$ cat src/rtl/dtc_pulse_gen_pkg.sv
// Shared types for the pulse generator: FSM state encoding and counter sizing.
// Latency: n/a (types and functions only).
// Backpressure: n/a.
package dtc_pkg;

    typedef enum logic [1:0] {
        IDLE = 2'd0,
        HIGH = 2'd1,
        GAP  = 2'd2
    } state_t;

    // Bits needed to hold values 0..maxval; never less than one bit.
    function automatic int cnt_w(input int maxval);
        return (maxval < 1) ? 1 : $clog2(maxval + 1);
    endfunction

endpackage

$ cat src/rtl/dtc_pulse_gen_if.sv
// Code request channel into the pulse generator (valid/ready).
// Latency: n/a (wires only).
// Backpressure: producer holds in_code while in_valid && !in_ready.
interface dtc_pulse_gen_if #(
    parameter int CODE_W = 8
);
    logic [CODE_W-1:0] in_code;
    logic              in_valid;
    logic              in_ready;

    modport master (
        output in_code,
        output in_valid,
        input  in_ready
    );

    modport slave (
        input  in_code,
        input  in_valid,
        output in_ready
    );
endinterface

$ cat src/rtl/dtc_pulse_gen_code_fifo.sv
// Synchronous code buffer, DEPTH x W, head visible combinationally on pop_dat.
// Latency: pushed entry readable the cycle after the push edge.
// Backpressure: pushes while full and pops while empty are ignored.
module dtc_code_fifo #(
    parameter int W     = 8,
    parameter int DEPTH = 4
) (
    input  logic         clk,
    input  logic         rstn,
    input  logic         push,
    input  logic [W-1:0] push_dat,
    input  logic         pop,
    output logic [W-1:0] pop_dat,
    output logic         full,
    output logic         empty,
    output logic         nxt_full
);
    localparam int AW = $clog2(DEPTH);

    logic [W-1:0] mem [DEPTH];
    logic [AW:0]  wr_ptr;
    logic [AW:0]  rd_ptr;
    logic [AW:0]  occ;
    logic [AW:0]  nxt_occ;
    logic         wr_en;
    logic         rd_en;

    // Extra MSB on each pointer separates a full buffer from an empty one.
    assign empty    = (wr_ptr == rd_ptr);
    assign full     = (wr_ptr[AW] != rd_ptr[AW]) && (wr_ptr[AW-1:0] == rd_ptr[AW-1:0]);
    assign wr_en    = push && !full;
    assign rd_en    = pop && !empty;
    assign occ      = wr_ptr - rd_ptr;
    assign nxt_occ  = occ + {{AW{1'b0}}, wr_en} - {{AW{1'b0}}, rd_en};
    assign nxt_full = (nxt_occ == (AW+1)'(DEPTH));
    assign pop_dat  = mem[rd_ptr[AW-1:0]];

    always_ff @(posedge clk or negedge rstn) begin
        if (!rstn) begin
            wr_ptr <= '0;
            rd_ptr <= '0;
        end else begin
            if (wr_en) wr_ptr <= wr_ptr + 1'b1;
            if (rd_en) rd_ptr <= rd_ptr + 1'b1;
        end
    end

    always_ff @(posedge clk) begin
        if (wr_en) mem[wr_ptr[AW-1:0]] <= push_dat;
    end

endmodule

$ cat src/rtl/dtc_pulse_gen.sv
// Clocked DTC: one high pulse of exactly `code` clk periods per accepted code, GAP_MIN low between.
// Latency: out rises one edge after accept when idle; pulse_done on the falling edge.
// Backpressure: in_ready is registered !full; a full buffer refuses even if a pop shares the edge.
module dtc_pulse_gen
    import dtc_pkg::*;
#(
    parameter int CODE_W     = 8,
    parameter int FIFO_DEPTH = 4,
    parameter int GAP_MIN    = 1
) (
    input  logic              clk,
    input  logic              rstn,
    dtc_pulse_gen_if.slave    cif,
    output logic              out,
    output logic              busy,
    output logic              pulse_done,
    output logic [CODE_W-1:0] done_code
);
    localparam int GW = cnt_w(GAP_MIN);

    state_t            state;
    logic [CODE_W-1:0] cnt;
    logic [CODE_W-1:0] cur_code;
    logic [GW-1:0]     gcnt;
    logic              in_ready_q;

    logic              push;
    logic              pop;
    logic [CODE_W-1:0] fifo_dat;
    logic              fifo_full;
    logic              fifo_empty;
    logic              fifo_nxt_full;
    logic              gap_done;

    assign cif.in_ready = in_ready_q;
    assign push         = cif.in_valid && in_ready_q && !fifo_full;
    assign gap_done     = (state == GAP) && (gcnt == GW'(1));
    // A new pulse launches from IDLE or straight out of an expiring gap.
    assign pop          = !fifo_empty && ((state == IDLE) || gap_done);
    assign busy         = (state != IDLE) || !fifo_empty;

    dtc_code_fifo #(
        .W     (CODE_W),
        .DEPTH (FIFO_DEPTH)
    ) u_fifo (
        .clk      (clk),
        .rstn     (rstn),
        .push     (push),
        .push_dat (cif.in_code),
        .pop      (pop),
        .pop_dat  (fifo_dat),
        .full     (fifo_full),
        .empty    (fifo_empty),
        .nxt_full (fifo_nxt_full)
    );

    always_ff @(posedge clk or negedge rstn) begin
        if (!rstn) begin
            in_ready_q <= 1'b0;
        end else begin
            in_ready_q <= !fifo_nxt_full;
        end
    end

    always_ff @(posedge clk or negedge rstn) begin
        if (!rstn) begin
            state      <= IDLE;
            cnt        <= '0;
            cur_code   <= '0;
            gcnt       <= '0;
            out        <= 1'b0;
            pulse_done <= 1'b0;
            done_code  <= '0;
        end else begin
            pulse_done <= 1'b0;
            if (pop) begin
                cur_code <= fifo_dat;
                cnt      <= fifo_dat;
                if (fifo_dat != '0) begin
                    out   <= 1'b1;
                    state <= HIGH;
                end else begin
                    // Zero-width request: report completion without ever raising out.
                    out        <= 1'b0;
                    pulse_done <= 1'b1;
                    done_code  <= '0;
                    gcnt       <= GW'(GAP_MIN);
                    state      <= GAP;
                end
            end else begin
                case (state)
                    IDLE: begin
                        out <= 1'b0;
                    end
                    HIGH: begin
                        if (cnt == CODE_W'(1)) begin
                            out        <= 1'b0;
                            pulse_done <= 1'b1;
                            done_code  <= cur_code;
                            gcnt       <= GW'(GAP_MIN);
                            state      <= GAP;
                        end
                        cnt <= cnt - 1'b1;
                    end
                    GAP: begin
                        if (gap_done) begin
                            state <= IDLE;
                        end
                        gcnt <= gcnt - 1'b1;
                    end
                    default: begin
                        state <= IDLE;
                        out   <= 1'b0;
                    end
                endcase
            end
        end
    end

endmodule

$ cat src/flat_wrapper.sv
// flat-port wrapper written by rule: the top's interface ports become plain ports
module dtc_pulse_gen_flat import dtc_pkg::*;
#(
    parameter int CODE_W     = 8,
    parameter int FIFO_DEPTH = 4,
    parameter int GAP_MIN    = 1
)
  (clk, rstn, out, busy, pulse_done, done_code, cif_in_code, cif_in_valid, cif_in_ready);
  dtc_pulse_gen_if #(.CODE_W(CODE_W)) cif_i ();
  input  logic clk;
  input  logic rstn;
  output logic out;
  output logic busy;
  output logic pulse_done;
  output logic [CODE_W-1:0] done_code;
  input wire logic [$bits(cif_i.in_code)-1:0] cif_in_code;
  input wire logic [$bits(cif_i.in_valid)-1:0] cif_in_valid;
  output wire logic [$bits(cif_i.in_ready)-1:0] cif_in_ready;
  assign cif_i.in_code = cif_in_code;
  assign cif_i.in_valid = cif_in_valid;
  assign cif_in_ready = cif_i.in_ready;
  dtc_pulse_gen #(.CODE_W(CODE_W), .FIFO_DEPTH(FIFO_DEPTH), .GAP_MIN(GAP_MIN)) u_core (.clk(clk), .rstn(rstn), .cif(cif_i), .out(out), .busy(busy), .pulse_done(pulse_done), .done_code(done_code));
endmodule
$ cat config.mk
export PLATFORM = ihp-sg13g2
export DESIGN_NAME = dtc_pulse_gen_flat
export DESIGN_NICKNAME = d
export VERILOG_FILES = /design/src/rtl/dtc_pulse_gen_pkg.sv /design/src/rtl/dtc_pulse_gen_if.sv /design/src/rtl/dtc_pulse_gen_code_fifo.sv /design/src/rtl/dtc_pulse_gen.sv /design/src/flat_wrapper.sv
export SDC_FILE = /design/constraint.sdc
export NUM_CORES = 1
export LEC_CHECK = 0
export ABC_AREA = 1
export ABC_CLOCK_PERIOD_IN_PS = 2400
export BUFFER_PORTS_ARGS = -buffer_cell sg13g2_buf_4
export CAP_MARGIN = 5
export CORE_MARGIN = 20
export CORE_UTILIZATION = 64
export DETAILED_ROUTE_END_ITERATION = 6
export PLACE_DENSITY = 0.87
export RECOVER_POWER = 50
export SETUP_SLACK_MARGIN = 0.02
export SLEW_MARGIN = 10
export SYNTH_ARGS = -nofsm -noshare
export SYNTH_HDL_FRONTEND = slang
export SYNTH_SLANG_ARGS = --single-unit
$ cat constraint.sdc
create_clock -name clk -period 2.4 [get_ports clk]
set_input_delay 0.48 -clock clk [delete_from_list [all_inputs] [get_ports clk]]
set_output_delay 0.48 -clock clk [all_outputs]
set_load 0.05 [all_outputs]
# After elaboration in Yosys (flattened, before gate mapping)
# Memories as Yosys holds them, arrays and structs flattened.
# Index checks and enable logic that the tools add are counted.
op_classes:
  n_addsub: 7
  mux: 25
  n_eq_ne: 12
  n_reduce_logical: 22
ops:
  columns: ["cell", "n"]
  rows:
  - ["$mux W8", 6]
  - ["$mux W1", 12]
  - ["$reduce_and A3 Y1", 3]
  - ["$eq A8 B1 Y1 const B", 1]
  - ["$mux W2", 4]
  - ["$reduce_bool A8 Y1", 1]
  - ["$sub A8 B1 Y8 const B", 1]
  - ["$logic_and A1 B1 Y1", 7]
  - ["$add A3 B1 Y3 const B", 2]
  - ["$ne A2 B2 Y1 const B", 3]
  - ["$ne A3 B2 Y1 const B", 2]
  - ["$pmux W2 S3", 1]
  - ["$reduce_bool A2 Y1", 3]
  - ["$pmux W1 S2", 2]
  - ["$add A3 B1 Y3", 1]
  - ["$eq A3 B3 Y1", 1]
  - ["$eq A3 B3 Y1 const B", 1]
  - ["$logic_not A1 Y1", 3]
  - ["$reduce_bool A3 Y1", 1]
  - ["$sub A3 B1 Y3", 1]
  - ["$sub A3 B3 Y3", 1]
  - ["$eq A2 B1 Y1 const B", 1]
  - ["$eq A2 B2 Y1", 1]
  - ["$eq A2 B2 Y1 const B", 1]
  - ["5 further kinds", 6]
totals:
  ram_bits: 32
  elab_cells: 77
  memories: 1
  register_bits: 36
  input_bits: 11
  output_inout_bits: 12
memory_table:
  columns: ["memory", "words", "word_bits", "read_ports", "rd_clocked_by_memory_dff", "wr", "line_no", "rtl"]
  rows:
  - ["u_core.u_fifo.mem", 4, 8, 1, 0, 1, "dtc_pulse_gen_code_fifo.sv:20", "logic [W-1:0] mem [DEPTH];"]

# Longest topological paths before layout
# Gate-level depths: netlist of the first run.
logic_depth:
  depth_word: 9
  depth_mapped: 14
  ltp_nobuf: 13

# Modules after synthesis
# Synthesis of the first run repeated with hierarchy kept, for this count alone.
hier_totals:
  cells_unflattened: 366
  area_unflattened_um2: 5887.4
by_module_without_submodules:
  columns: ["mod", "n_inst", "cells_each", "area_per_inst_um2", "seq_area_each_um2"]
  rows:
  - ["dtc_code_fifo", 1, 203, 3287.4, 1861.6]
  - ["dtc_pulse_gen", 1, 163, 2600.0, 1469.7]

# Least setup slack after synthesis of the first run
# Ideal clock, no wire load.
synth_path:
  kind: "flip-flop to output port"
  start: "register u_core.u_fifo.wr_ptr[1]"
  end: "output busy"
  path_slack_ns: 0.966
  arrival_time_ns: 0.954
  path_stages_with_launch: 4
  required_ns: 1.920
  n_path_buf: 0
  path_cell_list: "dfrbpq_1 -> xnor2_1 -> nand3_1 -> nand3b_1"
synth_between:
  elab_chain_len: 3
synth_lines:
  columns: ["element", "line_no", "rtl"]
  rows:
  - ["start, declared", "dtc_pulse_gen_code_fifo.sv:21", "logic [AW:0] wr_ptr;"]
  - ["start signal, assigned", "dtc_pulse_gen_code_fifo.sv:43", "if (wr_en) wr_ptr <= wr_ptr + 1'b1;"]
  - ["$eq A3 B3 Y1", "dtc_pulse_gen_code_fifo.sv:29", "assign empty = (wr_ptr == rd_ptr);"]
  - ["$logic_not A1 Y1", "dtc_pulse_gen.sv:40", "assign busy = (state != IDLE) || !fifo_empty;"]
  - ["$logic_or A1 B1 Y1", "dtc_pulse_gen.sv:40", null]
  - ["end, declared", "flat_wrapper.sv:13", "output logic busy;"]
# No other way between the ends.

# Worst setup path in the final report of the first run
layout_path:
  start: "register u_core.u_fifo.rd_ptr[1]"
  end: "register u_core.done_code[5]"
layout_between:
  elab_chain_len: 5
  word_cells_on_any_way: 10
  classes_between: "2 x eq/ne; 1 x mux; 6 x reduce/logical; 1 x memory"
layout_lines:
  columns: ["element", "line_no", "rtl"]
  rows:
  - ["start, declared", "dtc_pulse_gen_code_fifo.sv:22", "logic [AW:0] rd_ptr;"]
  - ["start signal, assigned", "dtc_pulse_gen_code_fifo.sv:44", "if (rd_en) rd_ptr <= rd_ptr + 1'b1;"]
  - ["parallel branches: the longest is 5 deep, another holds $mem_v2 Z4 W8", null, null]
  - ["end signal, assigned", "dtc_pulse_gen.sv:99", "done_code <= cur_code;"]
  - ["end, declared", "dtc_pulse_gen.sv:17", "output logic [CODE_W-1:0] done_code"]
# Parallel ways; which one is timed is not known.
# A chain may end at the register's enable or synchronous reset.

==> results.sh, run 1 <==
export IMPL_outcome="complete, but fails checks"
export IMPL_violations="fanout limit"
export IMPL_switchingPower_w=0.001464
export IMPL_drv_fanout=1
export IMPL_layout_setup_ws_ns=0.4731
export IMPL_via_per_inst=5.623
export IMPL_rsz0062_at_grt="false"
export IMPL_ff2ff_path_depth=11
export IMPL_cp_start_kind="flop"
export IMPL_critPathCaptureType="flop"
export IMPL_drt_iter0_markers=189
export IMPL_swShare_pct=30.79
export IMPL_clockRootBuffer="buf_4"
export IMPL_drt_total_wl_mm=9.758
export IMPL_initial_core_util_pct=67.45
export IMPL_yosys_top_cells_area="dfrbpq_1, nand2_1, o21ai_1"
export IMPL_placed_cell_area_um2=6365
export IMPL_critPathSlowestCell="dfrbpq_1"
export IMPL_syn2layout_area_growth_pct=15.60
export IMPL_wire_per_inst_um=21.64
export IMPL_placement_io_buffers=22
export IMPL_core_area_um2=8622
export IMPL_route_metal3_wl_mm=4.027
export IMPL_vias=2536
export IMPL_netlist_area_leader_share_pct=57.29
export IMPL_slew_headroom_pct=88.51
export IMPL_fin_nets=452
export IMPL_io_pins=23
export IMPL_r2r_end="u_core.done_code[5]"
export IMPL_insertedDiodeCount=0
export IMPL_grt_pass1_vias=2555
export IMPL_yosysUniqueCellTypes=26
export IMPL_place_congestion=0.4722
export IMPL_worst_ep_required_time_ns=2.56
export IMPL_worst_path_max_fanout=8
export IMPL_hold_depth=2
export IMPL_die_height_um=135.3
export IMPL_drv_slew=0
export IMPL_numCtsBuffers=17
export IMPL_period_needed_ns=1.927
export IMPL_htree_num_levels=4
export IMPL_critPathMaxStageDelay_ns=0.24
export IMPL_dp_slack_ns=0.6544
export IMPL_power_density_nw_per_um2=707.1
export IMPL_hold_path_class="flop to flop"
export IMPL_syn_avg_cell_area_um2=16.24
export IMPL_cp_num_buf_inv=3
export IMPL_pwr_share_seq_pct=51.5
export IMPL_crit_type="flop to flop"
export IMPL_whs_endpoint="u_core.done_code[2]"
export IMPL_pwr_share_clk_pct=17.8
export IMPL_clock_sinks=68
export IMPL_ys_seq_area_share_pct=57.29
export IMPL_synth_top_cell_by_area="dfrbpq_1"
export IMPL_p_int_w=0.003290
export IMPL_nWellTaps=0
export IMPL_grt_overflow_total=0
export IMPL_drt_pass1_iter_count=4
export IMPL_synth_area_um2=5815
export IMPL_die_area_um2=18310
export IMPL_crit_arrival_ns=2.08
export IMPL_gr_usage_all_layers_pct=8.006
export IMPL_fin_area_um2=6722
export IMPL_postCtsSetupRepairBufs=0
export IMPL_post_route_period_util_pct=80.29
export IMPL_pwr_share_comb_pct=30.8
export IMPL_layout_drive_gt1_share_pct=8.647
export IMPL_leakagePower_nw=157.6
export IMPL_worstHoldStart="u_core.done_code[2]"
export IMPL_syn_inst=358
export IMPL_yosys_warnings=1
export IMPL_worstMarginPinSlew_ns=0.2881
export IMPL_tritoncts="built"
export IMPL_antenna_found_initial=0
export IMPL_critical_path_startpoint="u_core.u_fifo.rd_ptr[1]"
export IMPL_cts_hold_buf=0
export IMPL_rows=24
export IMPL_ant_nets=0
export IMPL_ys_seq_elements=68
export IMPL_grt_max_degree=17
export IMPL_p_total_w=0.004753
export IMPL_reg2reg_slack_ns=0.47
export IMPL_cp_cell_sequence="inv_1, buf_1, nor2_2, nand2_1, nand3_1, nor4_1, nand2_1, nand2_2, nand2b_1, buf_1, o21ai_1"
export IMPL_drv_cap=0
export IMPL_wl_metal2_mm=5.293
export IMPL_peakVddDrop_mv=7.496
export IMPL_final_setup_skew_ns=0.01188
export IMPL_crit_family="simple AND/OR/NAND/NOR gates"
export IMPL_cts_resized=0
export IMPL_tns_ns=0
export IMPL_max_freq_ghz=0.5190
export IMPL_setup_viol=0
export IMPL_clk_path_buf_depth=2
export IMPL_grt_pass1_wl_mm=15.92
export IMPL_clkLatencyLatePin_ns=0.34
export IMPL_hold_viol_final=0
export IMPL_dp_hpwl_mm=7.258
export IMPL_rr_startpoint="u_core.u_fifo.rd_ptr[1]"
export IMPL_die_width_um=135.3
export IMPL_drc=0
export IMPL_clk_pin_slew_ns=0.04
export IMPL_wl_metal4_um=437
-- sequential cells by signal (all words and copies together) (netlist names), 2 cells and up --
signal                flops
u_core.u_fifo.mem        32
u_core.cnt                8
u_core.cur_code           8
u_core.done_code          8
u_core.u_fifo.rd_ptr      3
u_core.u_fifo.wr_ptr      3
u_core.state              2
-- metrics by stage --
stage	util, %	hold WS, ns	instances
after floorplan	-	0.2656	389
after global placement	73.82	0.2777	422
after detailed placement	73.82	0.2849	422
after CTS	79.12	0.2947	451
after global routing	77.97	0.3013	451
final	77.97	0.2862	451
-- metal layers --
metal   vias up  share of wire, %  global-route usage (%)
Metal1     1348                 -                       -
Metal3       82                41                   11.84
Metal5        -                 0                       0
Metal4        0               4.5                       0
Metal2     1106                54                   21.37
-- Yosys cell counts --
library cell and instances:
nor2b_1 3, nand3_1 35, xnor2_1 10, tiehi 1, inv_2 1, nand4_1 1, xor2_1 1, buf_1 1
buf_8 3, and2_1 1, o21ai_1 44, a21oi_2 2, nor2_2 1, nor2b_2 1, nor2_1 16, nand2b_1 16
buf_4 3, nor4_1 5, nand2_2 9, a21oi_1 7, nand3b_1 2, dfrbpq_1 68, nand2_1 89, buf_2 3
inv_4 1, inv_1 34
-- worst max path at each step --
stage	endpoint	cells past startpoint
6_report	u_core.done_code[5]	11
4_1_cts	u_core.done_code[5]	11
3_5_place_dp	u_core.done_code[4]	11
2_1_floorplan	busy	3
3_3_place_gp	u_core.done_code[4]	13
5_1_grt	u_core.done_code[5]	11
-- worst reg2reg max path: stages, from the launching register on --
cell      delay [ns]
dfrbpq_1        0.24
inv_1           0.15
buf_1           0.18
nor2_2          0.11
nand2_1         0.05
nand3_1         0.10
nor4_1          0.19
nand2_1         0.10
nand2_2         0.07
nand2b_1        0.16
buf_1           0.15
o21ai_1         0.24
-- final cells by class --
type,count,area (µm²)
clock buffers,17,391.9
flip-flops and latches,68,3331
multi-input cells,243,2114
inverters,36,203.2
clock inverters,12,65.32
tie cells,32,232.2
fillers,391,1900
repair buffers,43,384.7
-- layout by cell type, fill, tap and decap left out --
master	n
nor2_1	16
inv_2	1
nand4_1	1
buf_1	33
and2_1	1
nand2_2	7
tiehi	32
xor2_1	1
buf_4	11
nor4_1	5
dfrbpq_1	68
buf_8	16
xnor2_1	10
o21ai_1	44
nor2b_1	4
nand2_1	91
a21oi_2	2
nand2b_1	16
inv_4	1
nand3b_1	2
nor2_2	1
inv_1	46
nand3_1	35
a21oi_1	7
-- cell families after synthesis --
logic type      Yosys count  share of synthesized area (%)
xor+xnor                 11                          2.746
buf+inv                  46                          6.053
other cells               1                         0.1248
compound gates           53                          8.456
flops                    68                          57.29
simple gates            179                          25.34
-- power groups by stage --
stage,Combinational (W),Clock (W),Sequential (W)
2_1_floorplan,0.00112,0,0.00248
3_3_place_gp,0.00142,0,0.00245
3_5_place_dp,0.00149,0,0.00246
4_1_cts,0.00151,0.000855,0.00245
5_1_grt,0.00165,0.000903,0.00248
6_report,0.00146,0.000846,0.00245
Note: power is estimated with default switching activity, not from simulation.
==> run 2: changes to the inputs <==
--- a/config.mk
+++ b/config.mk
@@ -5,14 +5,14 @@
 export SDC_FILE = /design/constraint.sdc
 export NUM_CORES = 1
 export LEC_CHECK = 0
-export ABC_AREA = 1
-export ABC_CLOCK_PERIOD_IN_PS = 2400
+export ABC_AREA = 0
+export ABC_CLOCK_PERIOD_IN_PS = 1700
 export BUFFER_PORTS_ARGS = -buffer_cell sg13g2_buf_4
 export CAP_MARGIN = 5
 export CORE_MARGIN = 20
-export CORE_UTILIZATION = 64
+export CORE_UTILIZATION = 54
 export DETAILED_ROUTE_END_ITERATION = 6
-export PLACE_DENSITY = 0.87
+export PLACE_DENSITY = 0.78
 export RECOVER_POWER = 50
 export SETUP_SLACK_MARGIN = 0.02
 export SLEW_MARGIN = 10
==> constraint.sdc (replaced) <==
create_clock -name clk -period 1.7 [get_ports clk]
set_input_delay 0.34 -clock clk [delete_from_list [all_inputs] [get_ports clk]]
set_output_delay 0.34 -clock clk [all_outputs]
set_load 0.05 [all_outputs]
==> run 2 against run 1 <==
The flow still finishes with violations (fanout limit). Utilization shrank 13 points. Die area grew 16%. Global-route usage shrank 1.7 points. Final area grew 3.3%. Worst hold slack lost 0.080 ns. Register-to-register slack lost 0.35 ns. Total power grew 51%. Sequential power grew 46%. Non-clock buffer count grew 5. Sequential cell count is the same. Fmax grew 23%. Clock skew shrank 0.0068 ns. Critical endpoint is now u_core.done_code[6]. Largest power group unchanged.
==> results.sh, run 2 <==
export IMPL_synth_compound_area_share_pct=5.481
export IMPL_grt_max_degree=17
export IMPL_critPathCaptureType="flop"
export IMPL_setup_viol=0
export IMPL_cp_num_cells=6
export IMPL_crit_arrival_ns=1.78
export IMPL_wire_per_inst_um=23.62
export IMPL_violations="fanout limit"
export IMPL_htree_num_levels=4
export IMPL_syn_inst=299
export IMPL_reg2reg_slack_ns=0.13
export IMPL_grt_pass1_wl_mm=14.98
export IMPL_layout_setup_ws_ns=0.1272
export IMPL_yosys_top_cells_area="dfrbpq_1, mux2_1, mux4_1"
export IMPL_io_pins=23
export IMPL_vias=2336
export IMPL_synth_area_um2=6024
export IMPL_dp_slack_ns=0.03967
export IMPL_peakVddDrop_mv=8.865
export IMPL_ant_nets=0
export IMPL_core_area_um2=10730
export IMPL_post_route_period_util_pct=92.52
export IMPL_die_area_um2=21210
export IMPL_netlist_area_leader_share_pct=55.30
export IMPL_drt_total_wl_mm=9.259
export IMPL_max_freq_ghz=0.6358
export IMPL_cp_cell_sequence="buf_4, mux4_1, nor4_2, nand2_1, nor2_2, nor3_1"
export IMPL_tns_ns=0
export IMPL_r2r_end="u_core.done_code[6]"
export IMPL_rsz0062_at_grt="false"
export IMPL_period_needed_ns=1.573
export IMPL_crit_type="flop to flop"
export IMPL_synth_xor_area_share_pct=2.169
export IMPL_clkLatencyLatePin_ns=0.33
export IMPL_ff2ff_path_depth=6
export IMPL_initial_core_util_pct=56.15
export IMPL_hold_path_class="input port to flop"
export IMPL_slew_headroom_pct=72.77
export IMPL_layout_common_cells="dfrbpq_1, buf_1, mux2_1, tiehi, inv_1"
export IMPL_yosys_warnings=1
export IMPL_cp_num_buf_inv=1
export IMPL_synth_ff_type="dfrbpq_1"
export IMPL_die_height_um=145.6
export IMPL_whs_endpoint="u_core.u_fifo.mem[3][4]"
export IMPL_fillers=523
export IMPL_dp_cells=360
export IMPL_syn2layout_area_growth_pct=15.24
export IMPL_hold_viol_final=0
export IMPL_drt_iter0_markers=96
export IMPL_clk_path_buf_depth=2
export IMPL_clockRootBuffer="buf_4"
export IMPL_via_per_inst=5.959
export IMPL_synth_common_cells="dfrbpq_1, mux2_1, nor2_1"
export IMPL_outcome="complete, but fails checks"
export IMPL_power_density_nw_per_um2=1035
export IMPL_synth_comb_area_leader="simple AND/OR/NAND/NOR gates"
export IMPL_grt_pass1_vias=2407
export IMPL_fin_nets=393
export IMPL_critPathMaxStageDelay_ns=0.30
export IMPL_insertedDiodeCount=0
export IMPL_final_setup_skew_ns=0.005108
export IMPL_clock_sinks=68
export IMPL_synthSimpleGateAreaFrac_pct=17.05
export IMPL_dp_hpwl_mm=6.831
export IMPL_drv_slew=0
export IMPL_clk_pin_slew_ns=0.03
export IMPL_synth_mux_area_share_pct=15.00
export IMPL_drt_pass1_iter_count=4
export IMPL_final_cells=392
export IMPL_drv_cap=0
export IMPL_finish_utilization_pct=64.70
export IMPL_worstMarginPinSlew_ns=0.6827
export IMPL_leakagePower_nw=278.1
export IMPL_crit_family="simple AND/OR/NAND/NOR gates"
export IMPL_drc=0
export IMPL_final_common_cell="dfrbpq_1"
export IMPL_largest_register_ffs=32
export IMPL_placement_io_buffers=22
export IMPL_grt_overflow_total=0
export IMPL_die_width_um=145.6
export IMPL_hold_depth=2
export IMPL_worst_path_max_fanout=8
export IMPL_critPathSlowestCell="mux4_1"
export IMPL_gr_usage_all_layers_pct=6.303
export IMPL_cts_hold_buf=0
export IMPL_syn_avg_cell_area_um2=20.15
export IMPL_worst_ep_required_time_ns=1.91
export IMPL_cp_start_kind="flop"
export IMPL_ys_seq_area_share_pct=55.30
export IMPL_place_congestion=0.4697
export IMPL_nWellTaps=0
export IMPL_antenna_found_initial=0
export IMPL_numCtsBuffers=17
export IMPL_rows=27
export IMPL_rr_startpoint="u_core.u_fifo.rd_ptr[0]"
export IMPL_worstHoldStart="cif_in_code[4]"
export IMPL_ys_seq_elements=68
export IMPL_post_synth_top_count_cell="dfrbpq_1"
export IMPL_tritoncts="built"
export IMPL_layout_drive_gt1_share_pct=8.929
export IMPL_drv_fanout=1
export IMPL_synth_top_cell_by_area="dfrbpq_1"
export IMPL_yosysUniqueCellTypes=31
[run 2: cell types whose count changed in the layout (fill, tap and decap cells not counted), moves of 4 or more]
cell      before  now
mux2_1         0   33
and2_1         1    7
inv_1         46   26
nand2_1       91   21
nor3_1         0   14
nor4_1         5    1
nand2b_1      16    6
nor2_1        16   24
nand4_1        1    7
o21ai_1       44   16
nand2_2        7    1
mux4_1         0    8
nand3_1       35   23
[run 2: metrics by stage]
step	instance area (µm²)	total power (W)	hold WS [ns]
finish	6942	0.007186	0.2062
global route	6942	0.007567	0.1751
CTS	6985	0.007247	0.1923
detailed placement	6528	0.006049	0.2934
global placement	6528	0.005981	0.2920
floorplan	6249	0.005531	0.2780
[run 2: routing by layer]
layer / share of wire [%] / vias to the layer above / GRT usage (%) / wire (µm)
Metal5: 0 / - / 0 / 0
Metal4: 1.4 / 0 / 0 / 128
Metal3: 43 / 29 / 9.670 / 3966
Metal2: 56 / 1051 / 16.36 / 5165
Metal1: - / 1256 / - / -
[run 2: cell families (layout without fill, tap and decap cells)]
| group | after synthesis | in the layout |
|---|---|---|
| AOI/OAI and AO/OA | 33 | 33 |
| and+or+nand+nor | 118 | 118 |
| DFF | 68 | 68 |
| buffers and inverters | 29 | 91 |
| muxes | 41 | 41 |
| xor gates and xnor gates | 9 | 9 |
| other | 1 | 32 |
[run 2: worst max path at each step]
stage / to / start
global route: busy / u_core.u_fifo.rd_ptr[2]
floorplan: busy / u_core.u_fifo.rd_ptr[1]
CTS: u_core.done_code[4] / u_core.u_fifo.rd_ptr[0]
detailed placement: u_core.done_code[4] / u_core.u_fifo.rd_ptr[0]
finish: u_core.done_code[6] / u_core.u_fifo.rd_ptr[0]
global placement: u_core.done_code[2] / u_core.u_fifo.rd_ptr[0]
[run 2: cell type report]
| type | count | area [µm²] | share of cell area, % |
|---|---|---|---|
| flip-flops and latches | 68 | 3331 | 47.99 |
| multi-input cells | 201 | 2413 | 34.76 |
| repair buffers | 48 | 431.8 | 6.221 |
| clock buffers | 17 | 391.9 | 5.646 |
| tie cells | 32 | 232.2 | 3.346 |
| inverters | 14 | 76.20 | 1.098 |
| clock inverters | 12 | 65.32 | 0.9409 |
[run 2: worst register-to-register path: cells and delay by family (launching register included)]
kind                   cells  stage delay (ns)
AND/OR/NAND/NOR            4             0.69
buffers and inverters      1             0.21
multiplexers               1             0.30
flip-flops                 1             0.26
[run 2: what timing repair did]
item / in CTS / in global routing
setup buffers: 0 / 3
endpoints found under the setup margin: 0 / 9
gates resized for setup: 0 / 2
[run 2: power breakdown]
part           switching (W)  internal, W
Sequential          0.000300      0.00328
Clock               0.000450     0.000730
Combinational        0.00132      0.00111
==> run 3: changes to the inputs <==
--- a/config.mk
+++ b/config.mk
@@ -12,6 +12,7 @@
 export CORE_MARGIN = 20
 export CORE_UTILIZATION = 54
 export DETAILED_ROUTE_END_ITERATION = 6
+export MAX_ROUTING_LAYER = Metal4
 export PLACE_DENSITY = 0.78
 export RECOVER_POWER = 50
 export SETUP_SLACK_MARGIN = 0.02
==> run 3 against run 2 <==
The flow still finishes with violations (fanout limit). Via count is 1.0% higher. Die area stayed put. Cell count stayed put.
==> results.sh, run 3 (synthesis results as in run 2) <==
export IMPL_crit_type="flop to flop"
export IMPL_die_area_um2=21210
export IMPL_insertedDiodeCount=0
export IMPL_placement_io_buffers=22
export IMPL_drv_cap=0
export IMPL_peakVddDrop_mv=8.892
export IMPL_largest_register_ffs=32
export IMPL_final_setup_skew_ns=0.004358
export IMPL_drc=0
export IMPL_crit_arrival_ns=1.78
export IMPL_clkLatencyLatePin_ns=0.33
export IMPL_rows=27
export IMPL_dp_hpwl_mm=6.831
export IMPL_hold_path_class="input port to flop"
export IMPL_post_route_period_util_pct=92.67
export IMPL_die_height_um=145.6
export IMPL_drt_pass1_iter_count=4
export IMPL_numCtsBuffers=17
export IMPL_drv_fanout=1
export IMPL_tritoncts="built"
export IMPL_layout_drive_gt1_share_pct=8.929
export IMPL_clock_sinks=68
export IMPL_power_density_nw_per_um2=1035
export IMPL_htree_num_levels=4
export IMPL_period_needed_ns=1.575
export IMPL_worst_path_max_fanout=8
export IMPL_leakagePower_nw=278.1
export IMPL_place_congestion=0.5774
export IMPL_drt_total_wl_mm=9.272
export IMPL_initial_core_util_pct=56.15
export IMPL_ant_nets=0
export IMPL_hold_viol_final=0
export IMPL_critPathCaptureType="flop"
export IMPL_gr_usage_all_layers_pct=8.759
export IMPL_violations="fanout limit"
export IMPL_io_pins=23
export IMPL_setup_viol=0
export IMPL_max_freq_ghz=0.6347
export IMPL_layout_common_cells="dfrbpq_1, buf_1, mux2_1, tiehi, inv_1"
export IMPL_clockRootBuffer="buf_4"
export IMPL_finish_utilization_pct=64.70
export IMPL_grt_pass1_wl_mm=15.06
export IMPL_worst_ep_required_time_ns=1.91
export IMPL_vias=2360
export IMPL_fin_nets=393
export IMPL_cts_hold_buf=0
export IMPL_tns_ns=0
export IMPL_grt_pass1_vias=2410
export IMPL_clk_path_buf_depth=2
export IMPL_slew_headroom_pct=72.60
export IMPL_grt_max_degree=17
export IMPL_drv_slew=0
export IMPL_nWellTaps=0
export IMPL_worstMarginPinSlew_ns=0.6869
export IMPL_die_width_um=145.6
export IMPL_grt_overflow_total=0
export IMPL_drt_iter0_markers=127
export IMPL_antenna_found_initial=0
export IMPL_syn2layout_area_growth_pct=15.24
export IMPL_outcome="complete, but fails checks"
export IMPL_final_common_cell="dfrbpq_1"
export IMPL_rsz0062_at_grt="false"
export IMPL_cp_start_kind="flop"
export IMPL_via_per_inst=6.020
export IMPL_wire_per_inst_um=23.65
export IMPL_clk_pin_slew_ns=0.03
export IMPL_core_area_um2=10730
-- run 3: per-stage QoR --
stage	total power, W	instance area [µm²]	setup slack, ns	instances	hold slack (ns)
after global routing	0.007567	6942	0.05162	392	0.1771
after floorplan	0.005531	6249	0.4191	330	0.2780
final	0.007186	6942	0.1245	392	0.2078
after global placement	0.005981	6528	0.09882	360	0.2920
after detailed placement	0.006049	6528	0.03967	360	0.2934
after CTS	0.007247	6985	0.04303	389	0.1923
-- run 3: what timing repair did --
item	4_1_cts	5_1_grt
endpoints found under the setup margin	0	9
setup buffers	0	3
resized for setup	0	2
-- run 3: final timing paths --
kind	start	end	slack [ns]	depth (start not counted)
min reg2reg	u_core.out	u_core.out	0.29	2
max in group asynchronous	rstn	u_core.done_code[5]	0.94	3
min in group asynchronous	rstn	u_core.cnt[0]	0.32	1
max reg2reg	u_core.u_fifo.rd_ptr[0]	u_core.done_code[5]	0.12	6
min	cif_in_code[4]	u_core.u_fifo.mem[3][4]	0.21	2
max	u_core.u_fifo.rd_ptr[0]	u_core.done_code[5]	0.12	6
-- run 3: report_power, final --
part	internal, W	total (W)	switching (W)
Sequential	0.00328	0.00358	0.000301
Clock	0.000729	0.00118	0.000450
Combinational	0.00111	0.00242	0.00132
Total	0.00512	0.00719	0.00207
-- run 3: final cells by class --
cell class,count,area [µm²]
clock buffer,17,391.9
clock inverter,12,65.32
fill,523,3787
inverter,14,76.20
multi-input combinational,201,2413
sequential,68,3331
tie,32,232.2
timing repair buffer,48,431.8
-- run 3: metal layers --
metal	vias to the layer above	part of all wire (%)	routed length (µm)	GRT usage [%]
Metal1	1257	-	-	-
Metal2	1076	55	5142	16.25
Metal3	27	44	4036	9.719
Metal4	0	1.0	93	0
Metal5	-	0	0	-
-- run 3: critical path: stages (launching register included) --
cell and delay [ns]:
dfrbpq_1 0.26, buf_4 0.21, mux4_1 0.30, nor4_2 0.23, nand2_1 0.17, nor2_2 0.18, nor3_1 0.09
